### config.mk
export PLATFORM = ihp-sg13g2
export DESIGN_NAME = hazard_ctrl_seq
export DESIGN_NICKNAME = d
export VERILOG_FILES = /design/src/rtl/hazard_ctrl_seq_pkg.sv /design/src/rtl/hazard_ctrl_seq_md_scoreboard.sv /design/src/rtl/hazard_ctrl_seq.sv
export SDC_FILE = /design/constraint.sdc
export NUM_CORES = 1
export LEC_CHECK = 0
export BUFFER_PORTS_ARGS = -buffer_cell sg13g2_buf_2
export CAP_MARGIN = 10
export CORE_ASPECT_RATIO = 1.2
export CORE_MARGIN = 30
export CORE_UTILIZATION = 58
export CTS_CLUSTER_SIZE = 5
export DETAILED_ROUTE_END_ITERATION = 12
export MAX_ROUTING_LAYER = Metal4
export PLACE_DENSITY_LB_ADDON = 0.08
export SLEW_MARGIN = 30
export SYNTH_ARGS = -nofsm -noshare
export SYNTH_HDL_FRONTEND = slang
export SYNTH_HIERARCHICAL = 1
export SYNTH_SLANG_ARGS = --single-unit
### constraint.sdc
create_clock -name clk -period 2.5 [get_ports clk]
set_clock_uncertainty 0.05 [all_clocks]
set_input_delay 0.375 -clock clk [delete_from_list [all_inputs] [get_ports clk]]
set_output_delay 0.375 -clock clk [all_outputs]
set_load 0.02 [all_outputs]
### src/rtl/hazard_ctrl_seq_pkg.sv
// rtl/hazard_ctrl_seq_pkg.sv - opcodes, FSM encoding and source-register usage helpers
package hazard_ctrl_seq_pkg;

  localparam logic [6:0] OPCODE_RTYPE = 7'b0110011;
  localparam logic [6:0] OPCODE_ITYPE = 7'b0010011;
  localparam logic [6:0] OPCODE_ILOAD = 7'b0000011;
  localparam logic [6:0] OPCODE_IJALR = 7'b1100111;
  localparam logic [6:0] OPCODE_STYPE = 7'b0100011;
  localparam logic [6:0] OPCODE_BTYPE = 7'b1100011;

  typedef enum logic [1:0] {
    ST_IDLE   = 2'd0,
    ST_LSTALL = 2'd1,
    ST_BFLUSH = 2'd2
  } state_t;

  function automatic logic uses_rs1(input logic [6:0] op);
    return op inside {OPCODE_RTYPE, OPCODE_ITYPE, OPCODE_ILOAD,
                      OPCODE_IJALR, OPCODE_STYPE, OPCODE_BTYPE};
  endfunction

  function automatic logic uses_rs2(input logic [6:0] op);
    return op inside {OPCODE_RTYPE, OPCODE_STYPE, OPCODE_BTYPE};
  endfunction

endpackage

### src/rtl/hazard_ctrl_seq_md_scoreboard.sv
// rtl/hazard_ctrl_seq_md_scoreboard.sv - pending MUL/DIV destination scoreboard and busy flag
module md_scoreboard #(
  parameter int NUM_REGS = 32,
  parameter int REG_W    = $clog2(NUM_REGS)
) (
  input  logic                clk,
  input  logic                rst_n,
  input  logic                md_issue,
  input  logic [REG_W-1:0]    md_rd,
  input  logic                md_done,
  output logic [NUM_REGS-1:0] sb_vec,
  output logic                md_busy
);

  logic [REG_W-1:0]    inflight_rd;
  logic [NUM_REGS-1:0] sb_next;

  // Retire the in-flight op before marking the new one so a same-rd reissue stays set.
  always_comb begin
    sb_next = sb_vec;
    if (md_done) sb_next[inflight_rd] = 1'b0;
    if (md_issue && md_rd != '0) sb_next[md_rd] = 1'b1;
  end

  always_ff @(posedge clk) begin
    if (!rst_n) begin
      sb_vec      <= '0;
      md_busy     <= 1'b0;
      inflight_rd <= '0;
    end else begin
      sb_vec <= sb_next;
      if (md_issue) begin
        md_busy     <= 1'b1;
        inflight_rd <= md_rd;
      end else if (md_done) begin
        md_busy <= 1'b0;
      end
    end
  end

endmodule

### src/rtl/hazard_ctrl_seq.sv
// rtl/hazard_ctrl_seq.sv - pipeline hazard FSM: load-use, MD scoreboard, branch flush, squash, freeze
module hazard_ctrl_seq
  import hazard_ctrl_seq_pkg::*;
#(
  parameter int LOAD_STALL_CYCLES = 1,
  parameter int FLUSH_CYCLES      = 1,
  parameter int NUM_REGS          = 32,
  parameter int REG_W             = $clog2(NUM_REGS),
  parameter int CNT_W             = 32
) (
  input  logic             clk,
  input  logic             rst_n,
  input  logic [REG_W-1:0] id_rs1,
  input  logic [REG_W-1:0] id_rs2,
  input  logic [6:0]       opcode,
  input  logic             id_is_md,
  input  logic [REG_W-1:0] ex_rd,
  input  logic             ex_load_inst,
  input  logic             md_issue,
  input  logic [REG_W-1:0] md_rd,
  input  logic             md_done,
  input  logic             jump_branch_taken,
  input  logic             invalid_inst,
  input  logic             stall,
  input  logic             perf_clr,
  output logic             pc_en,
  output logic             if_id_pipeline_en,
  output logic             if_id_pipeline_flush,
  output logic             id_ex_pipeline_en,
  output logic             id_ex_pipeline_flush,
  output logic             load_stall,
  output logic             md_stall,
  output logic [CNT_W-1:0] stall_count,
  output logic [CNT_W-1:0] flush_count
);

  localparam logic [2:0] LOAD_RELOAD  = 3'(LOAD_STALL_CYCLES - 1);
  localparam logic [2:0] FLUSH_RELOAD = 3'(FLUSH_CYCLES - 1);

  state_t              state, state_next;
  logic [2:0]          cnt, cnt_next;
  logic                flush_evt;
  logic [NUM_REGS-1:0] sb_vec;
  logic                md_busy;
  logic                rs1_used, rs2_used, load_hit, md_hit;

  md_scoreboard #(.NUM_REGS(NUM_REGS), .REG_W(REG_W)) u_sb (
    .clk      (clk),
    .rst_n    (rst_n),
    .md_issue (md_issue),
    .md_rd    (md_rd),
    .md_done  (md_done),
    .sb_vec   (sb_vec),
    .md_busy  (md_busy)
  );

  assign rs1_used = uses_rs1(opcode) && (id_rs1 != '0);
  assign rs2_used = uses_rs2(opcode) && (id_rs2 != '0);
  assign load_hit = ex_load_inst && (ex_rd != '0) &&
                    ((rs1_used && ex_rd == id_rs1) || (rs2_used && ex_rd == id_rs2));
  assign md_hit   = (rs1_used && sb_vec[id_rs1]) || (rs2_used && sb_vec[id_rs2]) ||
                    (id_is_md && md_busy && !md_done);

  always_comb begin
    state_next           = state;
    cnt_next             = cnt;
    flush_evt            = 1'b0;
    pc_en                = 1'b1;
    if_id_pipeline_en    = 1'b1;
    if_id_pipeline_flush = 1'b0;
    id_ex_pipeline_en    = 1'b1;
    id_ex_pipeline_flush = 1'b0;
    load_stall           = 1'b0;
    md_stall             = 1'b0;

    if ((state == ST_BFLUSH) || jump_branch_taken) begin
      if_id_pipeline_en    = 1'b0;
      if_id_pipeline_flush = 1'b1;
      id_ex_pipeline_flush = 1'b1;
    end

    // A taken redirect wins from any state and restarts the flush window.
    if (jump_branch_taken) begin
      flush_evt = 1'b1;
      cnt_next  = FLUSH_RELOAD;
      state_next = (FLUSH_CYCLES > 1) ? ST_BFLUSH : ST_IDLE;
    end else begin
      case (state)
        ST_IDLE: begin
          if (load_hit || md_hit) begin
            pc_en                = 1'b0;
            if_id_pipeline_en    = 1'b0;
            id_ex_pipeline_flush = 1'b1;
            load_stall           = load_hit;
            md_stall             = !load_hit;
            if (load_hit && LOAD_STALL_CYCLES > 1) begin
              state_next = ST_LSTALL;
              cnt_next   = LOAD_RELOAD;
            end
          end else if (stall) begin
            pc_en             = 1'b0;
            if_id_pipeline_en = 1'b0;
            id_ex_pipeline_en = 1'b0;
          end else if (invalid_inst) begin
            id_ex_pipeline_flush = 1'b1;
            flush_evt            = 1'b1;
          end
        end
        ST_LSTALL: begin
          pc_en                = 1'b0;
          if_id_pipeline_en    = 1'b0;
          id_ex_pipeline_flush = 1'b1;
          load_stall           = 1'b1;
          if (!stall) begin
            cnt_next = cnt - 3'd1;
            if (cnt <= 3'd1) state_next = ST_IDLE;
          end
        end
        ST_BFLUSH: begin
          cnt_next = cnt - 3'd1;
          if (cnt <= 3'd1) state_next = ST_IDLE;
        end
        default: state_next = ST_IDLE;
      endcase
    end

    if (!rst_n) begin
      pc_en                = 1'b0;
      if_id_pipeline_en    = 1'b0;
      if_id_pipeline_flush = 1'b1;
      id_ex_pipeline_en    = 1'b0;
      id_ex_pipeline_flush = 1'b1;
      load_stall           = 1'b0;
      md_stall             = 1'b0;
      flush_evt            = 1'b0;
    end
  end

  always_ff @(posedge clk) begin
    if (!rst_n) begin
      state       <= ST_IDLE;
      cnt         <= 3'd0;
      stall_count <= '0;
      flush_count <= '0;
    end else begin
      state <= state_next;
      cnt   <= cnt_next;
      if (perf_clr) begin
        stall_count <= '0;
        flush_count <= '0;
      end else begin
        if (!pc_en && stall_count != '1) stall_count <= stall_count + CNT_W'(1);
        if (flush_evt && flush_count != '1) flush_count <= flush_count + CNT_W'(1);
      end
    end
  end

endmodule

Word-level counts from Yosys, hierarchy flattened. Cells that the tools add are included.

Add/subtract/negate cells: 3. Multiply operators: 0. Div/mod/pow operators: 0. $lt $le $gt $ge: 7. Eq/ne operators: 13. Shift-type cells: 0. Multiplexer cells: 54. Bitwise gates (word level): 5. Reduce and logical (&&, ||, !) cells: 36.

Operators by type and width (number): $add A32 B1 Y32 const B (2); $mux W32 (2); $ne A32 B32 Y1 const B (2); $mux W1 (39); $and A32 B32 Y32 (1); $not A32 Y32 (1); $or A32 B32 Y32 (1); $lt A5 B6 Y1 const B (4); $reduce_bool A5 Y1 (4); $logic_and A1 B1 Y1 (15); $eq A7 B6 Y1 const B (2); $eq A7 B7 Y1 const B (2); $bmux W1 S5 (2); $demux W1 S5 (2); $eq A5 B5 Y1 (2); $ge A5 B1 Y1 const B (2); $pmux W1 S2 (4); $eq A7 B2 Y1 const B (1); $eq A7 B5 Y1 const B (1); $pmux W2 S3 (1); $pmux W3 S2 (1); $reduce_bool A6 Y1 (1); $logic_or A1 B1 Y1 (5); $mux W2 (2); other kinds (13) (19).

Bits in registers: 107. Bits in latches: 0. Bits in writable memories: 0. Memory bits (read-only): 0. Bits of input ports: 37. Output and inout port bits: 71. Memories: 0.

Logic depth before layout (Yosys ltp). Gate-level depths: netlist of the first run.

Word-level depth: 13. Gate-level depth with buffers: 13. Gate-level depth less buffers: 8.

By module. Netlist of the first run, hierarchy kept.

By module, submodules not included: hazard_ctrl_seq (instances 1, cells each 562, area an instance 8736.2 um2, sequential area each 3135.3 um2); md_scoreboard (instances 1, cells each 216, area an instance 3588.9 um2, sequential area each 1861.6 um2).

Worst setup path before layout of the first run. No wires, ideal clock.

Kind: in2out. Start: input id_rs1[0]. End: output id_ex_pipeline_flush. Data arrival time: 1.712 ns. Data required time: 2.075 ns. Slack: 0.363 ns. Cell stages on the path: 9. Path buffers: 2. Cell sequence: buf_4 mux4_1 mux2_1 nand2_1 nand3_1 a221oi_1 buf_1 nor2b_1 nand4_1.

Word-level cells in the longest chain between the ends: 10. Elaborated cells between the ends (all ways): 16.

RTL lines: from (decl) (line hazard_ctrl_seq.sv:13) `input logic [REG_W-1:0] id_rs1,`; $bmux W1 S5 or $reduce_bool A5 Y1 (tied branches) (line hazard_ctrl_seq.sv:61, hazard_ctrl_seq.sv:57); $mux W1 (not written as such) or $logic_and A1 B1 Y1 (tied branches) (line hazard_ctrl_seq.sv:61, hazard_ctrl_seq.sv:57); $logic_and A1 B1 Y1 (on tied branches) (line hazard_ctrl_seq.sv:61, hazard_ctrl_seq.sv:60); $logic_or A1 B1 Y1 (on tied branches) (line hazard_ctrl_seq.sv:61, hazard_ctrl_seq.sv:60); $logic_or A1 B1 Y1 or $logic_and A1 B1 Y1 (tied branches) (line hazard_ctrl_seq.sv:61, hazard_ctrl_seq.sv:59); $logic_or A1 B1 Y1 * (line hazard_ctrl_seq.sv:90) `if (load_hit || md_hit) begin`; $mux W1 * (line hazard_ctrl_seq.sv:90); $pmux W1 S2 * (line hazard_ctrl_seq.sv:88) `case (state)`; $mux W1 * (line hazard_ctrl_seq.sv:83) `if (jump_branch_taken) begin`; $mux W1 * (line hazard_ctrl_seq.sv:127) `if (!rst_n) begin`; to (decl) (line hazard_ctrl_seq.sv:30) `output logic id_ex_pipeline_flush,`.

Mark *: on every way between the ends. The rest lies on a longest branch, timed or not. The select of a mux whose other input is x is not followed.

Worst setup path after layout of the first run.
Start: input id_rs1[1]. End: output pc_en.

Word-level cells in the longest chain between the ends: 10. Elaborated cells between the ends (all ways): 16.

RTL lines: $bmux W1 S5 or $reduce_bool A5 Y1 (tied branches) (line hazard_ctrl_seq.sv:61, hazard_ctrl_seq.sv:57); $mux W1 (not written as such) or $logic_and A1 B1 Y1 (tied branches) (line hazard_ctrl_seq.sv:61, hazard_ctrl_seq.sv:57); $logic_and A1 B1 Y1 (on tied branches) (line hazard_ctrl_seq.sv:61, hazard_ctrl_seq.sv:60); $logic_or A1 B1 Y1 (on tied branches) (line hazard_ctrl_seq.sv:61, hazard_ctrl_seq.sv:60); $logic_or A1 B1 Y1 or $logic_and A1 B1 Y1 (tied branches) (line hazard_ctrl_seq.sv:61, hazard_ctrl_seq.sv:59); $logic_or A1 B1 Y1 * (line hazard_ctrl_seq.sv:90); $mux W1 * (line hazard_ctrl_seq.sv:90); $pmux W1 S2 * (line hazard_ctrl_seq.sv:88); $mux W1 * (line hazard_ctrl_seq.sv:83); $mux W1 * (line hazard_ctrl_seq.sv:127); to (decl) (line hazard_ctrl_seq.sv:26) `output logic pc_en,`.

Marked as above.

==> implementation parameters, run 1 <==
Parameter                              Value

Clock tree
  Clock-pin slew on the worst setup and hold paths    30 ps
  Htree depth    4
  Max Root-Sink Buffers    2
  CTS sink count    102
  Number of hold buffers added after cts    0
  Post-cts gate resize count    0
  Post-CTS setup-driven buffer insertion count    0
  Number of buffers added by the clock tree synthesis step    17
  Clock tree from TritonCTS    done
  Clock tree root buffer cell    sg13g2_buf_8
  Worst skew pair latency    300 ps

Layout
  Layout-stage area growth over the synthesis result    17.5%
  Multi-input gate area    6340 um^2
  Final #Nets    1041
  Inserted Diodes    0
  Sequential cell area in the final layout    5000 um^2
  Fill cells    approximately 1000
  Final design instance area without fill    between 10000 and 15000 um^2
  Share of final-layout standard cells stronger than drive strength 1    roughly 15%

Min path
  Worst Hold Launch    md_issue
  Hold WC Path Type    in2reg

Synthesis
  Instance count of the mapped netlist    778
  Simple-Gate Fraction of Synth Area    30.3%
  Share of synthesized area spent on multiplexers    8.55%
  Post-synthesis cell area    12300 um^2
  Part of the Yosys area used for sequential elements    40.5%
  Yosys reg bits    between 100 and 150
  Complex-gate fraction of the synthesized area    11.0%
  Total of warnings raised by yosys    4
  Number of library cell types mapped by synthesis    39
  Flip-flop cell with the highest count after synthesis    sg13g2_dfrbpq_1
  Main combinational cell family by area after synthesis    simple AND/OR/NAND/NOR gates
  Post-synthesis share of cell area spent on xor and xnor gates    between 1.5 and 2%
  Synthesized area per cell    15.8 um^2

Power
  Switching share of power    between 10% and 20%
  Comb pwr share    6.1%
  Static leakage power    488 nW
  Worst vdd rail ir drop    5.68 mV
  Proportion of power drawn by flip-flops and latches    a little under three fifths
  Switching pwr    0.649 mW
  Power share of the clock group    37.1%
  Internal power    3.28 mW
  PD cells    272 nW/um^2

STA
  Worst Max-Slew Pin Slew    476 ps
  Max-fanout violation count    1
  Hold violation total from the final report    0
  Post-layout min period    2340 ps
  Relative slew margins    81.0%
  Final period utilization    93.5%
  Total count of max-transition violations in the final report    0
  Achievable clock frequency    428 MHz
  Final-report setup violation count    0
  RSZ-0062 raised after global routing    false
  Post-route setup TNS    0 ps

Route
  Final WL    26800 um
  DRC errors left    0
  Violation count after the first detailed-routing iteration    381
  Number of search-and-repair iterations in the first detailed-routing pass    5
  Drt wl/cell    26.5 um
  Vias per Instance    6.21
  Routed vias    about 6300
  Number of nets with antenna violations after routing    0

Outcome
  Status    complete, but fails checks
  Violations in the final reports    fanout limit

Critical path
  Critical path buffer and inverter count    5
  Critical Path Source    id_rs1[1]
  Worst EP arrival    around 1900 ps
  WS Path Type    in2out
  Kind of capture point of the worst setup path    output port
  Maximum fanout encountered on the critical timing path    8
  Max incr delay on CP    210 ps
  Standard cell with the maximum stage delay on the critical path    sg13g2_and2_1
  Critical path required time    2080 ps
  Kind of cell with the highest combined delay on the critical path    buffers and inverters
  Start of the worst register-to-register path    stall_count[8]$_SDFFE_PP0P_
  Launching element type of the critical path    input pin
  Sequence of cells on the critical path    buf_2 > buf_1 > mux4_1 > mux2_1 > nand2_1 > nand3_1 > a221oi_1 > buf_1 > and2_1 > nor2_1 > inv_1 > buf_2

Run
  Number of max-capacitance violations reported    0

Floorplanning
  Die width    193 um
  Tapcell Cnt    0
  Number of standard-cell rows in the floorplan    42
  Core area    21000 um^2
  Starting Density    58.6%
  Count of pins on the block boundary    108
  Die boundary height    220 um
  Area of the die    42400 um^2

Global routing
  Vias in the first global route    between 6000 and 7000
  Overall global routing resource usage    11.6%
  Pin count of the biggest net entering global routing    17
  Wire length of the first global-routing pass    about 42000 um
  Total grt overflow    0
  Number of antenna violations at the first check in global routing    0

Place
  Port Buffer Count    107
  DP Area    13700 um^2
  GPL Wtd Cong    0.678
  DP Wirelength    between 20000 and 25000 um
layer usage:
metal	up-vias	global-route usage, %	routed length [um]
Metal1	3217	-	-
Metal4	0	0.458	1380
Metal5	-	-	0
Metal2	2846	21.7	14200
Metal3	226	12.5	11200
cells in the mapped netlist, types with 2 or more instances:
library cell / count / area [um^2]
sg13g2_and2_1: 50 / 454
sg13g2_and3_1: 3 / 38.1
sg13g2_nor4_1: 14 / 152
sg13g2_a22oi_1: 3 / 32.5
sg13g2_nand4_1: 33 / 359
sg13g2_nand2b_1: 9 / 81.6
sg13g2_a21oi_1: 44 / 399
sg13g2_xnor2_1: 5 / 72.6
sg13g2_or3_1: 29 / 368
sg13g2_or4_1: 5 / 72.6
sg13g2_buf_1: 19 / 138
sg13g2_inv_1: 39 / 212
sg13g2_dfrbpq_1: 102 / 5000
sg13g2_nor2b_2: 2 / 25.4
sg13g2_buf_8: 13 / 307
sg13g2_a21oi_2: 2 / 29.0
sg13g2_mux4_1: 11 / 419
sg13g2_nor3_2: 18 / 294
sg13g2_nand2_1: 63 / 457
sg13g2_nor3_1: 28 / 254
sg13g2_and4_1: 10 / 145
sg13g2_nor2b_1: 8 / 72.6
sg13g2_xor2_1: 8 / 116
sg13g2_a21o_1: 8 / 102
sg13g2_buf_16: 2 / 90.7
sg13g2_o21ai_1: 80 / 726
sg13g2_tiehi: 2 / 14.5
sg13g2_buf_2: 14 / 127
sg13g2_nor4_2: 2 / 43.5
sg13g2_and3_2: 2 / 25.4
sg13g2_or2_1: 3 / 27.2
sg13g2_mux2_1: 35 / 635
sg13g2_nand3b_1: 11 / 140
sg13g2_a221oi_1: 5 / 72.6
sg13g2_nor2_1: 53 / 385
sg13g2_buf_4: 7 / 102
sg13g2_nand3_1: 34 / 308
layout by cell type (no fill, tap or decap), drive strengths merged:
cell / count
a21o: 8
xor2: 8
nand2b: 10
nand2: 63
nand3: 34
nand3b: 11
or4: 5
a221oi: 5
xnor2: 5
or3: 29
or2: 3
buf: 179
mux4: 11
mux2: 35
o21ai: 80
and2: 50
nor2b: 10
and4: 11
and3: 5
tiehi: 102
a21oi: 46
inv: 49
nor2: 53
dfrbpq: 102
a22oi: 3
nor3: 46
nand4: 33
nor4: 16
cell type report:
cell class | count | share of cell area [%]
Clock buffer | 17 | 5.17
Timing Repair Buffer | 162 | 9.63
Tie cell | 102 | 5.11
Sequential cell | 102 | 34.5
Multi-Input combinational cell | 580 | 43.7
Inverter | 39 | 1.47
Clock inverter | 10 | 0.376
state kept, by name, indices dropped and copies added, names as in the netlist:
signal	cells
flush_count	32
stall_count	32
u_sb/sb_vec	32
u_sb/inflight_rd	5
u_sb/md_busy	1
through the flow:
| stage | cells | hold slack [ps] | power [mW] | util (%) | setup WS [ps] |
|---|---|---|---|---|---|
| global route | 1012 | 241 | 4.04 | 68.9 | 35.0 |
| global placement | 985 | 244 | 2.48 | 65.1 | 197 |
| CTS | 1012 | 236 | 3.96 | 68.9 | 172 |
| floorplan | 878 | 214 | 2.44 | - | 363 |
| finish | 1012 | 253 | 3.93 | 68.9 | 163 |
| detailed placement | 985 | 259 | 2.49 | 65.1 | 163 |
worst paths after layout:
path | endpoint | slack [ps] | cells after the start
worst max-delay path | pc_en | 160 | 12
worst min-delay path | u_sb/inflight_rd[3]$_SDFFE_PN0P_ | 250 | 3
worst max register to register | stall_count[6]$_SDFFE_PP0P_ | 230 | 10
worst min register to register | u_sb/md_busy$_SDFFE_PN0P_ | 270 | 2
power by group through the flow:
stage          Combinational, mW  Clock [mW]  Sequential [mW]
2_1_floorplan              0.188           0             2.25
3_3_place_gp               0.226           0             2.25
3_5_place_dp               0.234           0             2.25
4_1_cts                    0.234        1.49             2.23
5_1_grt                    0.263        1.54             2.23
6_report                   0.240        1.46             2.23
kinds of logic after synthesis:
kind of cell | after synthesis
simple gates | 379
compound gates | 142
flops | 102
buf+inv | 94
mux | 46
xor+xnor | 13
other cells | 2
worst register-to-register path: stages (launching register included):
cell,delay (ps)
sg13g2_dfrbpq_1,230
sg13g2_and3_2,180
sg13g2_and4_2,220
sg13g2_and4_1,200
sg13g2_and3_1,210
sg13g2_nand4_1,230
sg13g2_o21ai_1,130
sg13g2_buf_1,190
sg13g2_buf_1,260
sg13g2_nor4_1,100
sg13g2_mux2_1,150
No activity file was read; power rests on OpenSTA's default activity.
==> run 2, diff against run 1 <==
--- a/config.mk
+++ b/config.mk
@@ -12,6 +12,7 @@
 export CORE_UTILIZATION = 58
 export CTS_CLUSTER_SIZE = 5
 export DETAILED_ROUTE_END_ITERATION = 12
+export GPL_TIMING_DRIVEN = 0
 export MAX_ROUTING_LAYER = Metal4
 export PLACE_DENSITY_LB_ADDON = 0.08
 export SLEW_MARGIN = 30
==> run 2 against run 1 <==
Net effect: the flow still finishes with violations (fanout limit); maximum frequency shrank 4.1%; clock-buffer cell count unchanged; sequential cell count unchanged; global-route usage up 0.73 points; non-clock buffer count up 34; routed wire length rose by 7.0%; total power increased by 1.6%; critical path depth up 4; via count is 5.5% higher; clock power is essentially flat; worst hold slack lost 37 ps; setup slack lost 100 ps; critical path type unchanged.
==> implementation parameters, run 2 (same netlist as run 1, synthesis figures left out) <==
Parameter                              Value

STA
  Relative slew margins    87.7% (+6.6 points)
  Final worst setup slack    63.8 ps (-99.5 ps)
  Max-fanout violation count    1 (unchanged)
  Post-layout min period    2440 ps (+99.5 ps)
  Final-report setup violation count    0 (unchanged)
  Achievable clock frequency    410 MHz (-4.1%)
  Final period utilization    97.4% (+4.0 points)
  Worst Max-Slew Pin Slew    309 ps (-167 ps)
  Hold violation total from the final report    0 (unchanged)
  Post-route setup TNS    0 ps (unchanged)
  Total count of max-transition violations in the final report    0 (unchanged)

Critical path
  Start of the worst register-to-register path    stall_count[8]$_SDFFE_PP0P_
  Critical path required time    2080 ps (about the same)
  WS Path Type    in2out
  Kind of capture point of the worst setup path    output port
  Maximum fanout encountered on the critical timing path    8 (unchanged)
  Critical Path Source    id_rs2[0]
  Launching element type of the critical path    input pin
  Worst EP arrival    2010 ps (+100 ps)

Layout
  Final design instance area without fill    15200 um^2 (+5.0%)
  Non-Filler Instances    1046 (+3.4%)
  Fill cells    946 (-6.6%)
  Layout-stage area growth over the synthesis result    23.5%
  Final #Nets    1075 (+3.3%)
  Commonest cells after routing, fill and taps aside    sg13g2_buf_2 (113), sg13g2_dfrbpq_1 (102), sg13g2_tiehi (102)
  Share of final-layout standard cells stronger than drive strength 1    18.5% (+3.1 points)
  Largest registers in the final layout    flush_count: 32 flops, stall_count: 32 flops, u_sb/sb_vec: 32 flops
  Inserted Diodes    0 (unchanged)
  Leading cell type in the layout, fill and taps excluded    sg13g2_buf_2

Global routing
  Total grt overflow    0 (unchanged)
  Vias in the first global route    6550 (+3.8%)
  Pin count of the biggest net entering global routing    17 (unchanged)
  Wire length of the first global-routing pass    44200 um (+6.0%)
  Overall global routing resource usage    12.4% (+0.73 points)
  Number of antenna violations at the first check in global routing    0 (unchanged)

Outcome
  Violations in the final reports    fanout limit
  Status    complete, but fails checks

Clock tree
  Clock tree root buffer cell    sg13g2_buf_8
  CTS sink count    102 (unchanged)
  Max Root-Sink Buffers    2 (unchanged)
  Worst skew pair latency    300 ps (about the same)
  Number of hold buffers added after cts    0 (unchanged)
  Clock-pin slew on the worst setup and hold paths    30 ps (about the same)
  Htree depth    4 (unchanged)
  Clock tree from TritonCTS    done
  Number of buffers added by the clock tree synthesis step    17 (unchanged)

Power
  PD cells    263 nW/um^2 (-3.2%)
  Static leakage power    465 nW (-4.6%)
  Worst vdd rail ir drop    5.78 mV (+1.9%)

Floorplanning
  Core area    21000 um^2 (unchanged)
  Die boundary height    220 um (unchanged)
  Tapcell Cnt    0 (unchanged)
  Starting Density    58.6% (unchanged)
  Die width    193 um (unchanged)
  Count of pins on the block boundary    108 (unchanged)
  Number of standard-cell rows in the floorplan    42 (unchanged)
  Area of the die    42400 um^2 (unchanged)

Place
  DP Area    14200 um^2 (+3.8%)
  GPL Wtd Cong    0.685 (+1.0%)
  Port Buffer Count    97 (-9.3%)
  DP Wirelength    22700 um (+5.2%)
  Pre-CTS setup slack    -736 ps (-899 ps)
  Number of cells in the design after placement    1013 (+2.8%)

Run
  Number of max-capacitance violations reported    0 (unchanged)

Route
  Number of nets with antenna violations after routing    0 (unchanged)
  Violation count after the first detailed-routing iteration    417 (+9.4%)
  Vias per Instance    6.34 (+2.1%)
  Number of search-and-repair iterations in the first detailed-routing pass    5 (unchanged)
  Routed vias    6636 (+5.5%)
  DRC errors left    0 (unchanged)
  Final WL    28700 um (+7.0%)
  Drt wl/cell    27.4 um (+3.5%)

Min path
  Hold WC Path Type    in2reg
  Worst Hold Launch    md_rd[1]
## run 2: changes by cell type in the layout (fill, tap and decap cells not counted), sizes merged
| cell | previous run | this run |
|---|---|---|
| buf | 179 | 213 |
## run 2: cell type report
| cell class | count | area, um^2 | area share (%) |
|---|---|---|---|
| Tie cell | 102 | 740 | 4.87 |
| Sequential cell | 102 | 5000 | 32.8 |
| Multi-Input combinational cell | 580 | 6370 | 41.9 |
| Inverter | 39 | 212 | 1.40 |
| Clock buffer | 17 | 749 | 4.92 |
| Clock inverter | 10 | 54.4 | 0.358 |
| Buffer | 54 | 758 | 4.98 |
| Timing Repair Buffer | 142 | 1330 | 8.76 |
## run 2: worst max-delay path, stage by stage
cell             delay, ps
sg13g2_buf_4            60
sg13g2_buf_4           100
sg13g2_mux4_1          210
sg13g2_nor2b_1          60
sg13g2_or4_1           210
sg13g2_a221oi_1        170
sg13g2_buf_2           130
sg13g2_nor3_2           40
sg13g2_and2_1          100
sg13g2_buf_8            80
sg13g2_buf_8            90
sg13g2_buf_8            80
sg13g2_buf_8            90
sg13g2_nor2_2           60
sg13g2_inv_1            60
sg13g2_buf_8            80
## run 2: path summary, 6_finish.rpt
| check | to | slack [ps] | depth (start not counted) |
|---|---|---|---|
| worst max register to register | stall_count[12]$_SDFFE_PP0P_ | 160 | 12 |
| worst min-delay path | u_sb/sb_vec[18]$_SDFF_PN0_ | 220 | 3 |
| worst max-delay path | pc_en | 60 | 16 |
| worst min register to register | u_sb/md_busy$_SDFFE_PN0P_ | 260 | 2 |
## run 2: metrics by stage
| step | hold WS, ps | utilization [%] | power (mW) |
|---|---|---|---|
| CTS | 203 | 71.7 | 4.00 |
| floorplan | 214 | - | 2.44 |
| global route | 204 | 72.3 | 4.10 |
| detailed placement | 256 | 67.5 | 2.53 |
| global placement | 243 | 66.2 | 2.51 |
| finish | 215 | 72.3 | 4.00 |
## run 2: where the power goes
group	total [mW]	internal [mW]	switching, mW
sequential	2.23	2.22	0.00841
combinational	0.297	0.128	0.169
clock	1.47	0.970	0.497
total	4.00	3.32	0.674
## run 2: metal layers
layer / track usage [%] / up-vias / routed length, um
Metal5: - / - / 0
Metal4: 0.448 / 0 / 1930
Metal1: - / 3287 / -
Metal2: 23.3 / 3039 / 14800
Metal3: 13.2 / 310 / 11900
## run 2: timing repair
item,4_1_cts,5_1_grt
resized for setup,17,13
endpoints found under the setup margin,21,9
pin swaps,1,5
setup buffers,1,6
==> run 3, diff against run 2 <==
--- a/config.mk
+++ b/config.mk
@@ -8,7 +8,7 @@
 export BUFFER_PORTS_ARGS = -buffer_cell sg13g2_buf_2
 export CAP_MARGIN = 10
 export CORE_ASPECT_RATIO = 1.2
-export CORE_MARGIN = 30
+export CORE_MARGIN = 20
 export CORE_UTILIZATION = 58
 export CTS_CLUSTER_SIZE = 5
 export DETAILED_ROUTE_END_ITERATION = 12
@@ -18,5 +18,4 @@
 export SLEW_MARGIN = 30
 export SYNTH_ARGS = -nofsm -noshare
 export SYNTH_HDL_FRONTEND = slang
-export SYNTH_HIERARCHICAL = 1
 export SYNTH_SLANG_ARGS = --single-unit
==> run 3 against run 2 <==
Net effect: the flow still finishes with violations (fanout limit); largest cell class unchanged; maximum frequency increased by 3.0%; clock power barely moved; setup slack gained 71 ps; critical path type unchanged; largest power group unchanged; critical path depth down 2; final cell count decreased by 3.2%.
==> implementation parameters, run 3 <==
Parameter                              Value

Outcome
  Status    complete, but fails checks
  Violations in the final reports    fanout limit

Floorplanning
  Count of pins on the block boundary    108 (unchanged)
  Die boundary height    195 um (-11%)
  Number of standard-cell rows in the floorplan    40 (-4.8%)
  Area of the die    33100 um^2 (-22%)
  Core area    19500 um^2 (-7.2%)
  Tapcell Cnt    0 (unchanged)
  Starting Density    59.7% (+1.1 points)
  Die width    169 um (-12%)

Route
  Final WL    27500 um (-4.2%)
  Number of nets with antenna violations after routing    0 (unchanged)
  Vias per Instance    6.35 (about the same)
  Violation count after the first detailed-routing iteration    526 (+26%)
  Drt wl/cell    27.1 um (-1.1%)
  Number of search-and-repair iterations in the first detailed-routing pass    7 (+2)
  DRC errors left    0 (unchanged)
  Routed vias    6429 (-3.1%)

STA
  Achievable clock frequency    423 MHz (+3.0%)
  Worst Max-Slew Pin Slew    380 ps (+71.5 ps)
  Final worst setup slack    135 ps (+71.0 ps)
  Final-report setup violation count    0 (unchanged)
  Hold violation total from the final report    0 (unchanged)
  Post-route setup TNS    0 ps (unchanged)
  Post-layout min period    2370 ps (-71.0 ps)
  Relative slew margins    84.8% (-2.9 points)
  Final period utilization    94.6% (-2.8 points)
  Max-fanout violation count    1 (unchanged)
  Total count of max-transition violations in the final report    0 (unchanged)
  RSZ-0062 raised after global routing    false

Clock tree
  Clock tree from TritonCTS    done
  Clock-pin slew on the worst setup and hold paths    30 ps (about the same)
  Clock tree root buffer cell    sg13g2_buf_8
  Number of buffers added by the clock tree synthesis step    17 (unchanged)
  Max Root-Sink Buffers    2 (unchanged)
  Worst skew pair latency    300 ps (about the same)
  CTS sink count    102 (unchanged)
  Htree depth    4 (unchanged)

Critical path
  Worst EP arrival    1940 ps (-70 ps)
  Critical path required time    2080 ps (about the same)
  Maximum fanout encountered on the critical timing path    8 (unchanged)
  Launching element type of the critical path    input pin
  WS Path Type    in2out
  Start of the worst register-to-register path    stall_count[15]$_SDFFE_PP0P_
  Kind of capture point of the worst setup path    output port
  Critical Path Source    id_rs2[0]

Power
  Total Power Consumption    3.99 mW (-0.21%)
  Internal power    3.32 mW (-0.11%)
  Switching pwr    0.670 mW (-0.70%)
  Static leakage power    404 nW (-13%)
  Comb pwr share    7.4% (about the same)
  Proportion of power drawn by flip-flops and latches    56.0% (about the same)
  PD cells    275 nW/um^2 (+4.8%)
  Worst vdd rail ir drop    8.25 mV (+43%)
  Power share of the clock group    36.6% (about the same)
  Switching share of power    16.8% (-0.082 points)

Min path
  Worst Hold Launch    u_sb.sb_vec[0]$_SDFF_PN0_
  Hold WC Path Type    reg2reg

Place
  DP Area    13500 um^2 (-4.6%)
  GPL Wtd Cong    0.685 (about the same)
  DP Wirelength    22100 um (-2.8%)
  Pre-CTS setup slack    -404 ps (+332 ps)
  Port Buffer Count    96 (-1.0%)

Synthesis
  Post-synthesis cell area    11700 um^2 (-5.4%)
  Yosys reg bits    102 (unchanged)
  Part of the Yosys area used for sequential elements    42.8% (+2.3 points)
  Total of warnings raised by yosys    1 (-3)
  Ranking of synthesized cells by instance count    sg13g2_dfrbpq_1 (102), sg13g2_o21ai_1 (59), sg13g2_nand2_1 (58), sg13g2_nor2_1 (54), sg13g2_nand3_1 (51)
  Synth area leader    sg13g2_dfrbpq_1
  Share of Yosys cell area claimed by the top area cell type    42.8% (+2.3 points)
  Top post-synthesis cells by area    sg13g2_dfrbpq_1 (43%), sg13g2_o21ai_1 (4.6%), sg13g2_mux4_1 (4.2%)
  Synthesized area per cell    15.7 um^2 (-0.78%)
  Instance count of the mapped netlist    742 (-4.6%)
  Flip-flop cell with the highest count after synthesis    sg13g2_dfrbpq_1
  Number of library cell types mapped by synthesis    34 (-13%)
  Most used standard cell by instance count after synthesis    sg13g2_dfrbpq_1

Layout
  Inserted Diodes    0 (unchanged)
  Final #Nets    1042 (-3.1%)
  Layout-stage area growth over the synthesis result    24.2%
  Largest registers in the final layout    flush_count: 32 flops, stall_count: 32 flops, u_sb.sb_vec: 32 flops
  Leading cell type in the layout, fill and taps excluded    sg13g2_buf_2
  Final design instance area without fill    14500 um^2 (-4.8%)
  Commonest cells after routing, fill and taps aside    sg13g2_buf_2 (116), sg13g2_dfrbpq_1 (102), sg13g2_tiehi (102)
  Share of final-layout standard cells stronger than drive strength 1    15.1% (-3.3 points)

Global routing
  Overall global routing resource usage    15.3% (+2.9 points)
  Wire length of the first global-routing pass    41600 um (-5.7%)
  Pin count of the biggest net entering global routing    17 (unchanged)
  Vias in the first global route    6062 (-7.5%)
  Number of antenna violations at the first check in global routing    0 (unchanged)
  Total grt overflow    0 (unchanged)

Run
  Number of max-capacitance violations reported    0 (unchanged)
run 3: cell types whose count changed after synthesis, moves of 18 or more:
cell and delta:
sg13g2_o21ai_1 -21, sg13g2_and2_1 -18, sg13g2_nor2b_1 +30, sg13g2_a22oi_1 +24
sg13g2_nor3_2 -18, sg13g2_mux2_1 -19
run 3: path summary, 6_finish.rpt:
| kind | slack (ps) | cells past startpoint | endpoint |
|---|---|---|---|
| max reg2reg | 200 | 14 | stall_count[26]$_SDFFE_PP0P_ |
| min | 240 | 2 | u_sb.sb_vec[0]$_SDFF_PN0_ |
| max | 130 | 14 | if_id_pipeline_en |
| min reg2reg | 240 | 2 | u_sb.sb_vec[0]$_SDFF_PN0_ |
run 3: kinds of logic (layout without fill, tap and decap cells):
group | Yosys count | in the layout | synth area share (%)
compound gates | 144 | 144 | 12.3
mux | 29 | 29 | 6.74
xor+xnor | 12 | 12 | 1.49
simple gates | 378 | 378 | 30.9
buf+inv | 76 | 246 | 5.71
flops | 102 | 102 | 42.8
other cells | 1 | 102 | 0.0622
run 3: repair_timing:
item,in CTS,in global routing
setup buffers,3,5
hold buffers,0,0
resized for setup,5,10
pin swaps,2,2
endpoints found under the setup margin,20,36
run 3: metrics by stage:
step	util, %	instances	hold slack (ps)
6_report	74.2	1013	238
5_1_grt	74.2	1013	262
4_1_cts	73.7	1008	237
3_5_place_dp	69.4	978	228
3_3_place_gp	68.0	939	227
2_1_floorplan	-	843	208
run 3: power by group through the flow:
| stage | Combinational, mW | Clock [mW] | Sequential (mW) |
|---|---|---|---|
| floorplan | 0.185 | 0 | 2.25 |
| global placement | 0.254 | 0 | 2.25 |
| detailed placement | 0.279 | 0 | 2.25 |
| CTS | 0.282 | 1.47 | 2.23 |
| global route | 0.315 | 1.53 | 2.23 |
| finish | 0.294 | 1.46 | 2.23 |
run 3: worst max-delay path: stages:
cell and delay (ps):
sg13g2_buf_8 60, sg13g2_buf_16 70, sg13g2_buf_4 140, sg13g2_mux4_1 250, sg13g2_nand2_1 50, sg13g2_nand4_1 140, sg13g2_and4_1 130, sg13g2_a221oi_1 130
sg13g2_buf_2 120, sg13g2_nor2b_2 130, sg13g2_buf_8 100, sg13g2_nand2_1 50, sg13g2_nor2_1 70, sg13g2_buf_2 110
run 3: area by class of cell:
type,instances,area [um^2]
inverter,23,131
clock buffer,17,749
tie,102,740
multi-input combinational,563,6020
timing repair buffer,143,1250
sequential,102,5000
clock inverter,10,54.4
buffer,53,535
fill,861,5040
run 3: metal layers:
layer | vias to the layer above | track usage [%] | routed length (um)
Metal3 | 305 | 14.1 | 10200
Metal2 | 2953 | 31.6 | 15600
Metal5 | - | - | 0
Metal1 | 3171 | - | -
Metal4 | 0 | 0.422 | 1720
